`config.mk`:
```
export PLATFORM = asap7
export DESIGN_NAME = cpu_step_ctrl
export DESIGN_NICKNAME = d
export VERILOG_FILES = /design/src/rtl/cpu_step_ctrl_pkg.sv /design/src/rtl/key_debounce.sv /design/src/rtl/cpu_step_ctrl.sv
export SDC_FILE = /design/constraint.sdc
export NUM_CORES = 1
export LEC_CHECK = 0
export BUFFER_PORTS_ARGS = -buffer_cell BUFx4_ASAP7_75t_R
export CAP_MARGIN = 15
export CORE_MARGIN = 2.5
export CORE_UTILIZATION = 36
export CORNER = BC
export DETAILED_ROUTE_END_ITERATION = 8
export SETUP_SLACK_MARGIN = 10.0
export SYNTH_ARGS = -nofsm -noshare
export SYNTH_HDL_FRONTEND = slang
export SYNTH_HIERARCHICAL = 1
export SYNTH_MINIMUM_KEEP_SIZE = 0
export SYNTH_SLANG_ARGS = --single-unit
```
`constraint.sdc`:
```
# times in ps, capacitances in fF
create_clock -name clk -period 740 [get_ports clk]
set_input_delay 111 -clock clk [delete_from_list [all_inputs] [get_ports clk]]
set_output_delay 111 -clock clk [all_outputs]
set_load 2 [all_outputs]
```
`src/rtl/cpu_step_ctrl_pkg.sv`:
```
// cpu_step_ctrl_pkg: shared FSM encoding and helpers
// for the single-cycle datapath step sequencer.
package cpu_step_ctrl_pkg;

  localparam int STATE_W = 2;

  typedef enum logic [STATE_W-1:0] {
    ST_HALT   = 2'd0,
    ST_RUN    = 2'd1,
    ST_SETTLE = 2'd2,
    ST_BREAK  = 2'd3
  } state_t;

  // Stop condition sampled on the last settle cycle.
  function automatic logic stop_hit(
    input logic       b_en,
    input logic [7:0] b_addr,
    input logic [7:0] p,
    input logic       h
  );
    return (b_en && (p == b_addr)) || h;
  endfunction

endpackage

```
`src/rtl/key_debounce.sv`:
```
// key_debounce: 2-flop synchronizer, stable-sample
// filter and one-cycle press pulse on 1->0.
module key_debounce #(
  parameter int DEBOUNCE_CYC = 1000000
) (
  input  logic clk,
  input  logic rst,
  input  logic key_n,
  output logic press
);

  localparam int CW = $clog2(DEBOUNCE_CYC + 1);
  localparam logic [CW-1:0] LAST = CW'(DEBOUNCE_CYC - 1);

  logic          s1;
  logic          s2;
  logic          lvl;
  logic [CW-1:0] cnt;

  // Synchronize, then accept a new level after a full run of equal samples.
  always_ff @(posedge clk or posedge rst) begin
    if (rst) begin
      s1    <= 1'b1;
      s2    <= 1'b1;
      lvl   <= 1'b1;
      cnt   <= '0;
      press <= 1'b0;
    end else begin
      s1    <= key_n;
      s2    <= s1;
      press <= 1'b0;
      if (s2 == lvl) begin
        cnt <= '0;
      end else if (cnt == LAST) begin
        lvl   <= s2;
        cnt   <= '0;
        press <= ~s2;
      end else begin
        cnt <= cnt + 1'b1;
      end
    end
  end

endmodule

```
`src/rtl/cpu_step_ctrl.sv`:
```
// cpu_step_ctrl: clock-enable sequencer for the datapath
// with single step, free run and breakpoint/halt stop.
module cpu_step_ctrl
  import cpu_step_ctrl_pkg::*;
#(
  parameter int DEBOUNCE_CYC = 1000000,
  parameter int RUN_DIV      = 50000000,
  parameter int SETTLE_CYC   = 2,
  parameter int CNT_W        = 16
) (
  input  logic               clk,
  input  logic               rst,
  input  logic               step_key_n,
  input  logic               run_sw,
  input  logic               bp_en,
  input  logic [7:0]         bp_addr,
  input  logic [7:0]         pc,
  input  logic               inst_halt,
  output logic               cpu_en,
  output logic [STATE_W-1:0] state,
  output logic               brk,
  output logic [CNT_W-1:0]   instr_cnt
);

  localparam int DW = $clog2(RUN_DIV);
  localparam int SW = (SETTLE_CYC > 1) ? $clog2(SETTLE_CYC) : 1;
  localparam logic [DW-1:0] DIV_LAST = DW'(RUN_DIV - 1);
  localparam logic [SW-1:0] SET_LAST = SW'(SETTLE_CYC - 1);

  state_t        st;
  logic          press;
  logic          r1;
  logic          run_s;
  logic [DW-1:0] div;
  logic [SW-1:0] scnt;
  logic          origin_run;
  logic          check_en;
  logic          go;

  key_debounce #(
    .DEBOUNCE_CYC(DEBOUNCE_CYC)
  ) u_key (
    .clk  (clk),
    .rst  (rst),
    .key_n(step_key_n),
    .press(press)
  );

  // Run switch only needs metastability protection.
  always_ff @(posedge clk or posedge rst) begin
    if (rst) begin
      r1    <= 1'b0;
      run_s <= 1'b0;
    end else begin
      r1    <= run_sw;
      run_s <= r1;
    end
  end

  // Decide whether this cycle issues a datapath strobe.
  always_comb begin
    go = 1'b0;
    unique case (st)
      ST_HALT:  go = press;
      ST_RUN:   go = run_s && (div == DIV_LAST);
      ST_BREAK: go = press;
      default:  go = 1'b0;
    endcase
  end

  // Main sequencer: strobe, settle, then run/halt/break.
  always_ff @(posedge clk or posedge rst) begin
    if (rst) begin
      st         <= ST_HALT;
      cpu_en     <= 1'b0;
      brk        <= 1'b0;
      instr_cnt  <= '0;
      div        <= '0;
      scnt       <= '0;
      origin_run <= 1'b0;
      check_en   <= 1'b0;
    end else begin
      cpu_en <= 1'b0;
      if (go) begin
        cpu_en     <= 1'b1;
        instr_cnt  <= instr_cnt + 1'b1;
        div        <= '0;
        scnt       <= '0;
        brk        <= 1'b0;
        origin_run <= (st == ST_RUN) || ((st == ST_BREAK) && run_s);
        check_en   <= (st != ST_BREAK);
        st         <= ST_SETTLE;
      end else begin
        unique case (st)
          ST_HALT: begin
            if (run_s) begin
              st  <= ST_RUN;
              div <= '0;
            end
          end
          ST_RUN: begin
            if (!run_s) st <= ST_HALT;
            else        div <= div + 1'b1;
          end
          ST_SETTLE: begin
            div <= div + 1'b1;
            if (scnt == SET_LAST) begin
              scnt <= '0;
              if (check_en &&
                  stop_hit(bp_en, bp_addr, pc, inst_halt)) begin
                st  <= ST_BREAK;
                brk <= 1'b1;
              end else if (origin_run && run_s) begin
                st <= ST_RUN;
              end else begin
                st <= ST_HALT;
              end
            end else begin
              scnt <= scnt + 1'b1;
            end
          end
          ST_BREAK: st <= ST_BREAK;
          default:  st <= ST_HALT;
        endcase
      end
    end
  end

  assign state = st;

endmodule

```
* After elaboration in Yosys (flattened, before gate mapping) *
Index checks and enable logic that the tools add are counted.

storage, ports and cells
  RAM bits = 0
  register bits = 75
  bits of input ports = 22
  output and inout bits = 20
  bits in read-only memories = 0
  memories = 0
  logic and storage cells = 74
  latch bits = 0

cells by class
  $lt $le $gt $ge = 0
  div/mod/pow operators = 0
  reductions and logical operators = 17
  shift operators = 0
  multipliers = 0
  mux-type cells = 24
  add/subtract/negate cells = 4
  bitwise operators = 2
  eq/ne operators = 12

operators by type and width
  operator                                              number
  2-to-1 mux 26 bit                                     3
  one-hot mux 26 bit (3 select lines)                   1
  2-to-1 mux 20 bit                                     2
  adder 26 x 1 -> 26 bit (second input constant)        1
  equality test 26 bit (second input constant)          1
  adder 20 x 1 -> 20 bit (second input constant)        1
  equality test 20 bit (second input constant)          1
  adder 16 x 1 -> 16 bit (second input constant)        1
  != test 3 bit (second input constant)                 4
  2-to-1 mux 1 bit                                      11
  2-to-1 mux 2 bit                                      5
  AND reduction 3 bit                                   3
  equality test 8 bit                                   1
  one-hot mux 2 bit (4 select lines)                    1
  nonzero test 2 bit                                    3
  logical AND 1 bit                                     5
  equality test 2 bit (second input constant)           2
  nonzero test 4 bit                                    1
  equality test 2 x 1 -> 1 bit (second input constant)  1
  zero test 2 bit                                       1
  logical OR 1 bit                                      2
  != test 2 bit (second input constant)                 1
  NOT 1 bit                                             2
  one-hot mux 1 bit (2 select lines)                    1
  other kinds (4)                                       4

* Logic depth before layout (Yosys ltp) *
Gate-level depths: netlist of run 1.

  depth after elaboration = 8
  gate-level depth with buffers = 9
  mapped depth without buffers = 7

* Cells and area by module *
The synthesis of run 1 kept the hierarchy.

by module, submodules not included
  module         times used  sequential area each (µm²)  cells each  area each (µm²)
  cpu_step_ctrl  1           19.333                      298         42.880
  key_debounce   1           9.098                       116         18.152

* Worst setup path after synthesis of run 1 *
No wires, ideal clock.

  path kind = reg-to-reg
  start = register div[0]
  end = register instr_cnt[15]
  buffers on the path = 2
  arrival time = 229.0 ps
  required time = 725.3 ps
  setup time = 14.7 ps
  path slack = 496.3 ps
  period minus slack after synthesis = 243.7 ps
  cell stages (with the launch flop) = 9
  cell sequence = DFFASRHQNx1 OR4x1 BUFx6f NOR2x1 AND5x2 NOR2x1 BUFx3 OR5x1 XNOR2x2

on the way
  word-level cells in the longest chain between the ends = 3

RTL lines
  what                                line                  text
  start: declaration                  cpu_step_ctrl.sv:34   logic [DW-1:0] div;
  start signal: assignment            cpu_step_ctrl.sv:103  else div <= div + 1'b1;
  start signal: assignment            cpu_step_ctrl.sv:106  div <= div + 1'b1;
  equality test 26 bit                cpu_step_ctrl.sv:65   ST_RUN: go = run_s && (div == DIV_LAST);
  logical AND 1 bit                   cpu_step_ctrl.sv:65
  one-hot mux 1 bit (2 select lines)  cpu_step_ctrl.sv:63   unique case (st)
  end signal: assignment              cpu_step_ctrl.sv:86   instr_cnt <= instr_cnt + 1'b1;
  end: declaration                    cpu_step_ctrl.sv:22   output logic [CNT_W-1:0] instr_cnt

No other way between the ends.
A chain may end at the register's enable or synchronous reset.

* Worst setup path in the final report of run 1 *
  start = register st[1] (netlist: state[1])
  end = register div[21]

on the way
  word-level cells in the longest chain between the ends = 5
  elaborated cells between the ends (all ways) = 12
  those cells by class = 5 x eq/ne; 3 x mux; 4 x reduce/logical

RTL lines
  what                                                                  line                                      text
  start: declaration                                                    cpu_step_ctrl.sv:30                       state_t st;
  start signal: assignment                                              cpu_step_ctrl.sv:74                       st <= ST_HALT;
  start signal: assignment                                              cpu_step_ctrl.sv:92                       st <= ST_SETTLE;
  start signal: assignment                                              cpu_step_ctrl.sv:97                       st <= ST_RUN;
  equality test 2 bit / zero test 2 bit (equally long branches)         cpu_step_ctrl.sv:63, cpu_step_ctrl.sv:94
  OR reduction 2 bit (no line)                                          -
  one-hot mux 1 bit (2 select lines)                                    cpu_step_ctrl.sv:63
  != test 3 bit (no line) / nonzero test 4 bit (equally long branches)  -
  AND reduction 3 bit (no line)                                         -

Several ways; a longest one is shown, not always the timed one.

==> reports/metrics.csv, run 1 <==
metric,value,unit
status,"complete, no violations",
diode count,0,
vias in the first global route,3773,
gr usage total,4.32,%
final cell utilization of the core,43.3,%
Vias,4125,
CP Class,register to register,
Die H,18.0,um
Via density,6.63,
Final Setup Violations,0,
period utilization,47.4,%
WL M2,426,um
crit start category,register,
"area leader, netlist",DFFASRHQNx1,
grt ovf,0,
worst skew pair latency,48,ps
"FFs w/ async S/R, synth",100,%
clk buf depth,2,
max_slew headroom,32.6,%
final instance area,71.3,sq um
Fill cells,809,
syn_area_per_cell,0.147,sq um
Placed Instances,606,
Final Non-Filler Cells,622,
Root Driver,BUFx4,
M4 routed wirelength,93,um
Clock Pin Slew Worst Setup and Hold Paths,19,ps
area grow syn2layout,16.8,%
Nets,545,
most used cell along the critical path,AO21x1,
Detailed Route WL,1.14,mm
# rows,47,
Most used DFF post-synth,DFFASRHQNx1,
post-synthesis sequential area ratio,46.6,%
CP Cell Sequence,XNOR2x2 > AND2x2 > AOI211x1 > NOR3x1 > AO21x1 > AO21x1,
CTS sink count,75,
synth unique cells,36,
max incr delay on CP,85,ps
worst ir drop on vdd,0.00101,V
dpl cell area,69.6,sq um
port bufs,41,
Remaining DRCs,0,
hold crit path type,register to register,
Fin. Hold Viols,0,
initial core utilization,37.1,%
Total Power,0.000208,W
RSZ-0062 raised after global routing,no,
CTS tree,done,
top area cells in the synthesized netlist,"DFFASRHQNx1 47%, XNOR2x2 5.8%, INVx1 4.3%",
Syn Std Cell Area,61.0,sq um
number of DRC markers in iteration 0,105,
boundary pin count,42,
post-CTS resize count,0,
H-Tree Depth,3,
Routed Antenna Nets,0,
M3 Routed Length,589,um
"flops & latches, synth",75,
Post-CTS Hold Fix Bufs,0,
element type at the critical path end,register,
Multi-input gate area,28.1,sq um
die span in x,18.0,um
cts bufs inserted,9,
Mapped Cells,414,
measured slew at the worst slew-check pin,216,ps
WP data arrival,395,ps
Critical-path top delay cell,AOI211x1,
skew final,3.56,ps
largest net degree at the start of global routing,52,
Core Area,164,sq um
Yosys warnings,33,
f_max,2850,MHz
Reg area,28.4,sq um
die area,325,sq um
GPL Wtd Cong,0.548,
crit path time final,350,ps
Max-Cap Viols,0,
Max Slew Vio Count,0,
drt first pass iters,2,
Power per Cell Area,2920,nW/um^2
first-pass GRT wire length,1.84,mm
share of cells above drive strength 1,26.1,%
CP Max Fanout,25,
Synth top area share,46.6,%
Final HPWL DP,851,um
setup TNS,0,ps
Routed wire per std cell,1.83,um
post-CTS setup buffer count,0,
leak pwr,34.9,nW
CP required,784,ps
cell type report:
type | count | area share [%]
sequential | 75 | 39.9
multi-input combinational | 258 | 39.4
timing repair buffer | 42 | 5.99
tie | 75 | 4.60
inverter | 62 | 3.85
tap | 94 | 3.85
clock buffer | 11 | 1.78
clock inverter | 5 | 0.614
critical path, delay by kind of cell (launching register included):
| family | cells | cell delay, ps |
|---|---|---|
| AO/OA/AOI/OAI | 3 | 132 |
| AND/OR/NAND/NOR | 2 | 94 |
| XOR/XNOR | 1 | 43 |
| flip-flops | 1 | 73 |
cells in the final DEF, fill, tap and decap left out, drive strengths merged:
| master | instances |
|---|---|
| AOI22 | 1 |
| BUF | 53 |
| AOI21 | 11 |
| AO221 | 2 |
| AND3 | 26 |
| DFFASRHQN | 75 |
| OR5 | 7 |
| OA31 | 1 |
| OR4 | 25 |
| AND4 | 8 |
| AO31 | 2 |
| AO21 | 23 |
| OAI21 | 16 |
| AO32 | 3 |
| NOR3 | 6 |
| AND2 | 18 |
| INV | 67 |
| OR2 | 9 |
| AND5 | 3 |
| OR3 | 31 |
| XOR2 | 6 |
| TIEHI | 75 |
| AO22 | 1 |
| NOR2 | 12 |
| XNOR2 | 23 |
| OA21 | 8 |
| AOI211 | 1 |
| OA211 | 4 |
| NAND2 | 11 |
power by group:
group	internal, W	switching, W
Sequential	0.0000874	0.000000989
Combinational	0.00000750	0.00000960
Clock	0.0000455	0.0000571
stage by stage:
| stage | hold WS (ps) | setup WS (ps) |
|---|---|---|
| finish | 31.9 | 390 |
| global route | 33.1 | 376 |
| CTS | 31.8 | 390 |
| detailed placement | 31.9 | 392 |
| global placement | 31.4 | 400 |
| floorplan | 30.8 | 496 |
cells by family (layout without fill, tap and decap cells):
| family | after synthesis | count (layout) | synth area share [%] |
|---|---|---|---|
| compound gates | 73 | 73 | 13.5 |
| simple gates | 156 | 156 | 24.9 |
| buf+inv | 79 | 120 | 7.21 |
| xor+xnor | 29 | 29 | 7.64 |
| other cells | 2 | 75 | 0.143 |
| flops | 75 | 75 | 46.6 |
cells in the mapped netlist, types with 2 or more instances:
library cell,count
AND2x2,18
AND3x1,26
AND4x1,8
AND5x1,2
AO21x1,23
AO221x1,2
AO31x2,2
AO32x1,3
AOI21x1,11
BUFx2,8
BUFx3,4
BUFx6f,5
DFFASRHQNx1,75
INVx1,60
INVx2,2
NAND2x1,11
NOR2x1,12
NOR3x1,6
OA211x2,4
OA21x2,8
OAI21x1,16
OR2x2,9
OR3x1,28
OR3x4,3
OR4x1,21
OR4x2,4
OR5x1,7
TIEHIx1,2
XNOR2x2,22
XOR2x2,6
per-layer routing:
layer  global-route usage [%]  share of wire, %  up-vias
M7                          0                 0        -
M6                          0                 0        0
M5                       1.00               2.5        0
M4                       2.13               8.2       39
M3                       8.90                52      187
M2                       8.99                37     2342
M1                          -                 -     1557
flip-flops by register name (all words and copies together), names as in the netlist:
signal       cells
scnt             1
instr_cnt       16
u_key/cnt       20
run_s            1
check_en         1
u_key/press      1
origin_run       1
u_key/s2         1
cpu_en           1
state            2
u_key/lvl        1
div             26
u_key/s1         1
brk              1
r1               1
path summary, 6_finish.rpt:
kind	from	endpoint	slack (ps)	cells after the start
setup / recovery	state[1]	div[21]	390	6
hold / removal	r1	run_s	32	1
setup reg to reg	state[1]	div[21]	390	6
hold reg to reg	r1	run_s	32	1
max in group asynchronous	rst	u_key/lvl	581	2
min in group asynchronous	rst	check_en	99	3
No activity file was read; power rests on OpenSTA's default activity.
==> run 2, diff against run 1 <==
==> constraint.sdc (replaced) <==
# times in ps, capacitances in fF
create_clock -name clk -period 310 [get_ports clk]
set_input_delay 46.5 -clock clk [delete_from_list [all_inputs] [get_ports clk]]
set_output_delay 46.5 -clock clk [all_outputs]
set_load 2 [all_outputs]
==> run 2 against run 1 <==
Sequential power rose by 140%. Maximum frequency up 25%. Final cell count up 1.1%. Combinational power grew 140%. Clock power increased to 3.0 times the previous value. Power grew to 2.7 times the previous value. Non-clock buffer count increased by 7. Die area is the same. Via count decreased by 0.80%. Critical endpoint is now instr_cnt[11]. Largest cell class unchanged.
==> reports/metrics.csv, run 2 (same netlist as run 1, synthesis figures left out) <==
metric,value,unit
skew final,3.28,ps
Root Driver,BUFx4,
CP Class,register to register,
gr usage total,4.39,%
number of DRC markers in iteration 0,85,
setup TNS,0,ps
Largest regs,"div x26, u_key/cnt x20, instr_cnt x16",
Die H,18.0,um
largest net degree at the start of global routing,52,
r2r endpoint,instr_cnt[11],
area grow syn2layout,18.6,%
crit start category,register,
Post-CTS Hold Fix Bufs,2,
Hold Crit Start,step_key_n,
CP required,344,ps
CP Max Fanout,16,
Max-Cap Viols,0,
share of cells above drive strength 1,27.1,%
Remaining DRCs,0,
Final Non-Filler Cells,629,
worst reg2reg path depth,6,
switching power total,0.000153,W
H-Tree Depth,3,
Power per Cell Area,7790,nW/um^2
Worst Hold Path EP,u_key/s1,
Clock Pin Slew Worst Setup and Hold Paths,19,ps
cts bufs inserted,9,
internal power,0.000410,W
crit path time final,281,ps
Placed Instances,611,
port bufs,41,
grt ovf,0,
Reg power frac,37.5,%
drt first pass iters,4,
clk buf depth,2,
Max Slew Vio Count,0,
final cell utilization of the core,44.0,%
Final Setup Violations,0,
GPL Wtd Cong,0.540,
Detailed Route WL,1.15,mm
Largest register FFs,26,
post-CTS resize count,0,
max_slew headroom,51.4,%
initial core utilization,37.1,%
first-pass GRT wire length,1.89,mm
combinational fraction of design power,7.3,%
f_max,3560,MHz
die area,325,sq um
leak pwr,36.3,nW
Final HPWL DP,861,um
# rows,47,
WHS,13.0,ps
RSZ-0062 raised after global routing,no,
post-CTS setup buffer count,0,
highest-count cells in the layout ignoring fill and taps,"75 x DFFASRHQNx1, 75 x TIEHIx1, 60 x INVx1, 50 x BUFx4, 28 x OR3x1",
vias in the first global route,3905,
status,"complete, no violations",
largest reg by FF count,div,
worst r2r src,div[0],
die span in x,18.0,um
CTS sink count,75,
element type at the critical path end,register,
Routed Antenna Nets,0,
Vias,4092,
dpl cell area,70.0,sq um
Routed wire per std cell,1.82,um
WP data arrival,315,ps
worst ir drop on vdd,0.00300,V
period utilization,90.6,%
CTS tree,done,
clock power share,55.2,%
measured slew at the worst slew-check pin,155,ps
Nets,552,
Core Area,164,sq um
hold crit path type,primary input to register,
Hold Path Depth,2,
boundary pin count,42,
sw frac,27.2,%
Fill cells,811,
diode count,0,
Via density,6.51,
Fin. Hold Viols,0,
final instance area,72.4,sq um
worst skew pair latency,47,ps
reg2reg setup slack,29,ps
[run 2: worst max-delay path by stage]
stage / start / end / slack (ps) / cells past startpoint
after global placement: div[0] / instr_cnt[11] / 34 / 6
after detailed placement: div[0] / instr_cnt[11] / 33 / 6
after floorplan: div[0] / instr_cnt[15] / 66 / 8
final: div[0] / instr_cnt[11] / 29 / 6
after global routing: div[0] / instr_cnt[11] / 22 / 6
after CTS: div[0] / instr_cnt[11] / 29 / 6
[run 2: area by class of cell]
| type | count | area (sq um) | area share, % |
|---|---|---|---|
| Clock buffer | 15 | 2.16 | 2.98 |
| Clock inverter | 1 | 0.0875 | 0.121 |
| Inverter | 62 | 2.74 | 3.79 |
| Multi-Input combinational cell | 258 | 28.1 | 38.8 |
| Timing Repair Buffer | 49 | 4.86 | 6.71 |
| Sequential cell | 75 | 28.4 | 39.3 |
| Tap cell | 94 | 2.74 | 3.79 |
| Tie cell | 75 | 3.28 | 4.53 |
[run 2: stage by stage]
| stage | power [W] | setup slack, ps |
|---|---|---|
| after floorplan | 0.000245 | 66.3 |
| after global placement | 0.000258 | 34.0 |
| after detailed placement | 0.000258 | 32.9 |
| after CTS | 0.000568 | 29.5 |
| after global routing | 0.000581 | 22.4 |
| final | 0.000564 | 29.2 |
[run 2: critical path: stages, from the launching register on]
cell and delay, ps:
DFFASRHQNx1 54, OR4x1 47, NOR2x1 17, AND5x2 39
NOR2x1 43, OR5x1 42, XNOR2x2 22
[run 2: power by group through the flow]
stage | logic, W | registers, W | clock network, W
floorplan | 0.0000277 | 0.000217 | 0
global placement | 0.0000404 | 0.000217 | 0
detailed placement | 0.0000406 | 0.000217 | 0
CTS | 0.0000413 | 0.000211 | 0.000316
global route | 0.0000439 | 0.000211 | 0.000326
finish | 0.0000413 | 0.000211 | 0.000311
[run 2: per-layer routing]
layer,wire (um),vias to the layer above,global-route usage [%]
M7,0,-,0
M6,0,0,0
M5,47,0,1.79
M4,84,41,1.51
M3,592,170,9.13
M2,422,2310,8.92
M1,-,1571,-
==> run 3, diff against run 2 <==
--- a/config.mk
+++ b/config.mk
@@ -5,6 +5,7 @@
 export SDC_FILE = /design/constraint.sdc
 export NUM_CORES = 1
 export LEC_CHECK = 0
+export ABC_AREA = 1
 export BUFFER_PORTS_ARGS = -buffer_cell BUFx4_ASAP7_75t_R
 export CAP_MARGIN = 15
 export CORE_MARGIN = 2.5
==> run 3 against run 2 <==
Clock-buffer cell count down 3. Combinational power grew 7.3%. Hold slack better by 0.055 ps. Die area increased by 17%. Design area is 20% higher. Register-to-register slack about the same. Critical path type unchanged.
==> reports/metrics.csv, run 3 <==
metric,value,unit
syn_area_per_cell,0.131,sq um
Fin. Hold Viols,0,
Vias,4860,
grt ovf,0,
die area,379,sq um
H-Tree Depth,3,
Synth top area share,37.8,%
Hold Path Depth,2,
Largest register FFs,26,
post-synthesis sequential area ratio,37.8,%
largest reg by FF count,div,
share of cells above drive strength 1,20.4,%
diode count,0,
post-CTS resize count,0,
Die H,19.5,um
Max Slew Vio Count,0,
Core Area,202,sq um
CTS tree,done,
setup TNS,0,ps
GPL Wtd Cong,0.542,
measured slew at the worst slew-check pin,156,ps
Detailed Route WL,1.35,mm
f_max,3550,MHz
boundary pin count,42,
Root Driver,BUFx4,
gr usage total,4.39,%
Max-Cap Viols,0,
Final Setup Violations,0,
Most used DFF post-synth,DFFASRHQNx1,
combinational fraction of design power,8.8,%
Largest regs,"div x26, u_key/cnt x20, instr_cnt x16",
max incr delay on CP,61,ps
area grow syn2layout,15.5,%
internal power,0.000342,W
Power per Cell Area,5790,nW/um^2
skew final,3.36,ps
Routed Antenna Nets,0,
CTS sink count,75,
worst ir drop on vdd,0.00266,V
most used cell along the critical path,NOR2x2,
"FFs w/ async S/R, synth",100,%
CP required,343,ps
Via density,6.07,
Buf/Inv on CP,2,
crit start category,register,
Reg power frac,41.9,%
period utilization,90.9,%
switching power total,0.000161,W
CP Cell Sequence,NOR2x2 > NAND2x2 > NOR2x2 > NAND2x1 > OAI21x1 > BUFx3 > INVx2 > AND3x1,
status,"complete, no violations",
Post-CTS Hold Fix Bufs,1,
"commonest non-fill, non-tap cell in the layout",NOR2x1,
dpl cell area,85.1,sq um
"count leader, synth",NOR2x1,
initial core utilization,37.2,%
Routed wire per std cell,1.68,um
"delay-heaviest family, CP",simple AND/OR/NAND/NOR gates,
# rows,52,
Final HPWL DP,1.05,mm
vias in the first global route,4678,
sw frac,32.0,%
drt first pass iters,2,
crit path time final,282,ps
final instance area,87.0,sq um
"flops & latches, synth",75,
max_slew headroom,51.2,%
element type at the critical path end,register,
cts bufs inserted,9,
Yosys warnings,33,
Remaining DRCs,0,
top area cells in the synthesized netlist,"DFFASRHQNx1 38%, NOR2x1 9.9%, NAND2x1 9.8%",
post-CTS setup buffer count,0,
Crit path depth,8,
highest-count cells in the layout ignoring fill and taps,"85 x NOR2x1, 84 x NAND2x1, 81 x INVx1, 75 x DFFASRHQNx1, 75 x TIEHIx1",
number of DRC markers in iteration 0,94,
largest net degree at the start of global routing,52,
RSZ-0062 raised after global routing,no,
hold crit path type,primary input to register,
Syn Std Cell Area,75.3,sq um
die span in x,19.5,um
Nets,715,
WP data arrival,315,ps
first-pass GRT wire length,2.23,mm
worst reg2reg path depth,8,
synth cell count leaders,"85 x NOR2x1, 84 x NAND2x1, 81 x INVx1, 75 x DFFASRHQNx1, 47 x OAI21x1",
port bufs,41,
Critical-path top delay cell,DFFASRHQNx1,
clk buf depth,2,
synth unique cells,26,
Clock Pin Slew Worst Setup and Hold Paths,18,ps
Mapped Cells,574,
clock power share,49.3,%
CP Class,register to register,
Fill cells,1032,
leak pwr,43.1,nW
worst skew pair latency,48,ps
"area leader, netlist",DFFASRHQNx1,
CP Max Fanout,32,
[run 3: cell types whose count changed in the layout (fill, tap and decap cells not counted), sizes merged, moves of 18 or more]
cell   change
INV       +28
OR4       -23
XOR2      +18
OAI21     +31
NAND2     +76
OR3       -31
NOR2      +80
[run 3: layer usage]
layer	routed length [um]	vias to the layer above	track usage, %
M6	0	0	0
M1	-	1963	-
M5	53	0	1.41
M7	0	-	0
M4	55	60	1.35
M3	722	120	9.42
M2	515	2717	9.01
[run 3: power groups by stage]
stage	clock network (W)	logic [W]	registers (W)
2_1_floorplan	0	0.0000307	0.000217
3_3_place_gp	0	0.0000437	0.000217
3_5_place_dp	0	0.0000439	0.000217
4_1_cts	0.000255	0.0000442	0.000211
5_1_grt	0.000265	0.0000471	0.000211
6_report	0.000248	0.0000443	0.000211
[run 3: final cells by class]
cell class                 instances  area (sq um)  share of cell area [%]
inverter                          88          3.95                    4.54
tie                               75          3.28                    3.77
clock buffer                      12          1.40                    1.61
sequential                        75          28.4                    32.7
clock inverter                     3         0.262                   0.302
tap                              104          3.03                    3.49
multi-input combinational        397          41.9                    48.1
timing repair buffer              47          4.74                    5.45
[run 3: stage by stage]
stage | total power (W) | utilization, % | hold slack (ps) | setup WS, ps | cells
after CTS | 0.000510 | 42.9 | 0.0151 | 27.5 | 800
after global placement | 0.000261 | 42.1 | 31.5 | 37.0 | 784
after floorplan | 0.000248 | - | 30.8 | 72.6 | 647
final | 0.000503 | 43.0 | 13.1 | 28.4 | 801
after global routing | 0.000523 | 43.0 | 8.94 | 12.7 | 801
after detailed placement | 0.000261 | 42.1 | 31.2 | 31.5 | 784
[run 3: worst reg2reg max path, stage by stage (launching register included)]
cell         delay, ps
DFFASRHQNx1         61
NOR2x2              23
NAND2x2             21
NOR2x2              21
NAND2x1             21
OAI21x1             14
BUFx3               37
INVx2               44
AND3x1              27
[run 3: worst paths after layout]
check                            from   endpoint  slack [ps]
setup / recovery               div[0]       scnt          28
hold / removal             step_key_n   u_key/s1          13
setup reg to reg               div[0]       scnt          28
hold reg to reg              u_key/s1   u_key/s2          31
max in group asynchronous         rst  u_key/lvl         214
min in group asynchronous         rst     div[0]          38
[run 3: cells by family (layout without fill, tap and decap cells)]
family                 Yosys count  count (layout)  share of synthesized area [%]
other                            2              75                          0.116
buffers and inverters          100             150                           6.51
XOR/XNOR                        30              30                           6.39
AO/OA/AOI/OAI                  106             106                           15.5
flip-flops                      75              75                           37.8
AND/OR/NAND/NOR                261             261                           33.7
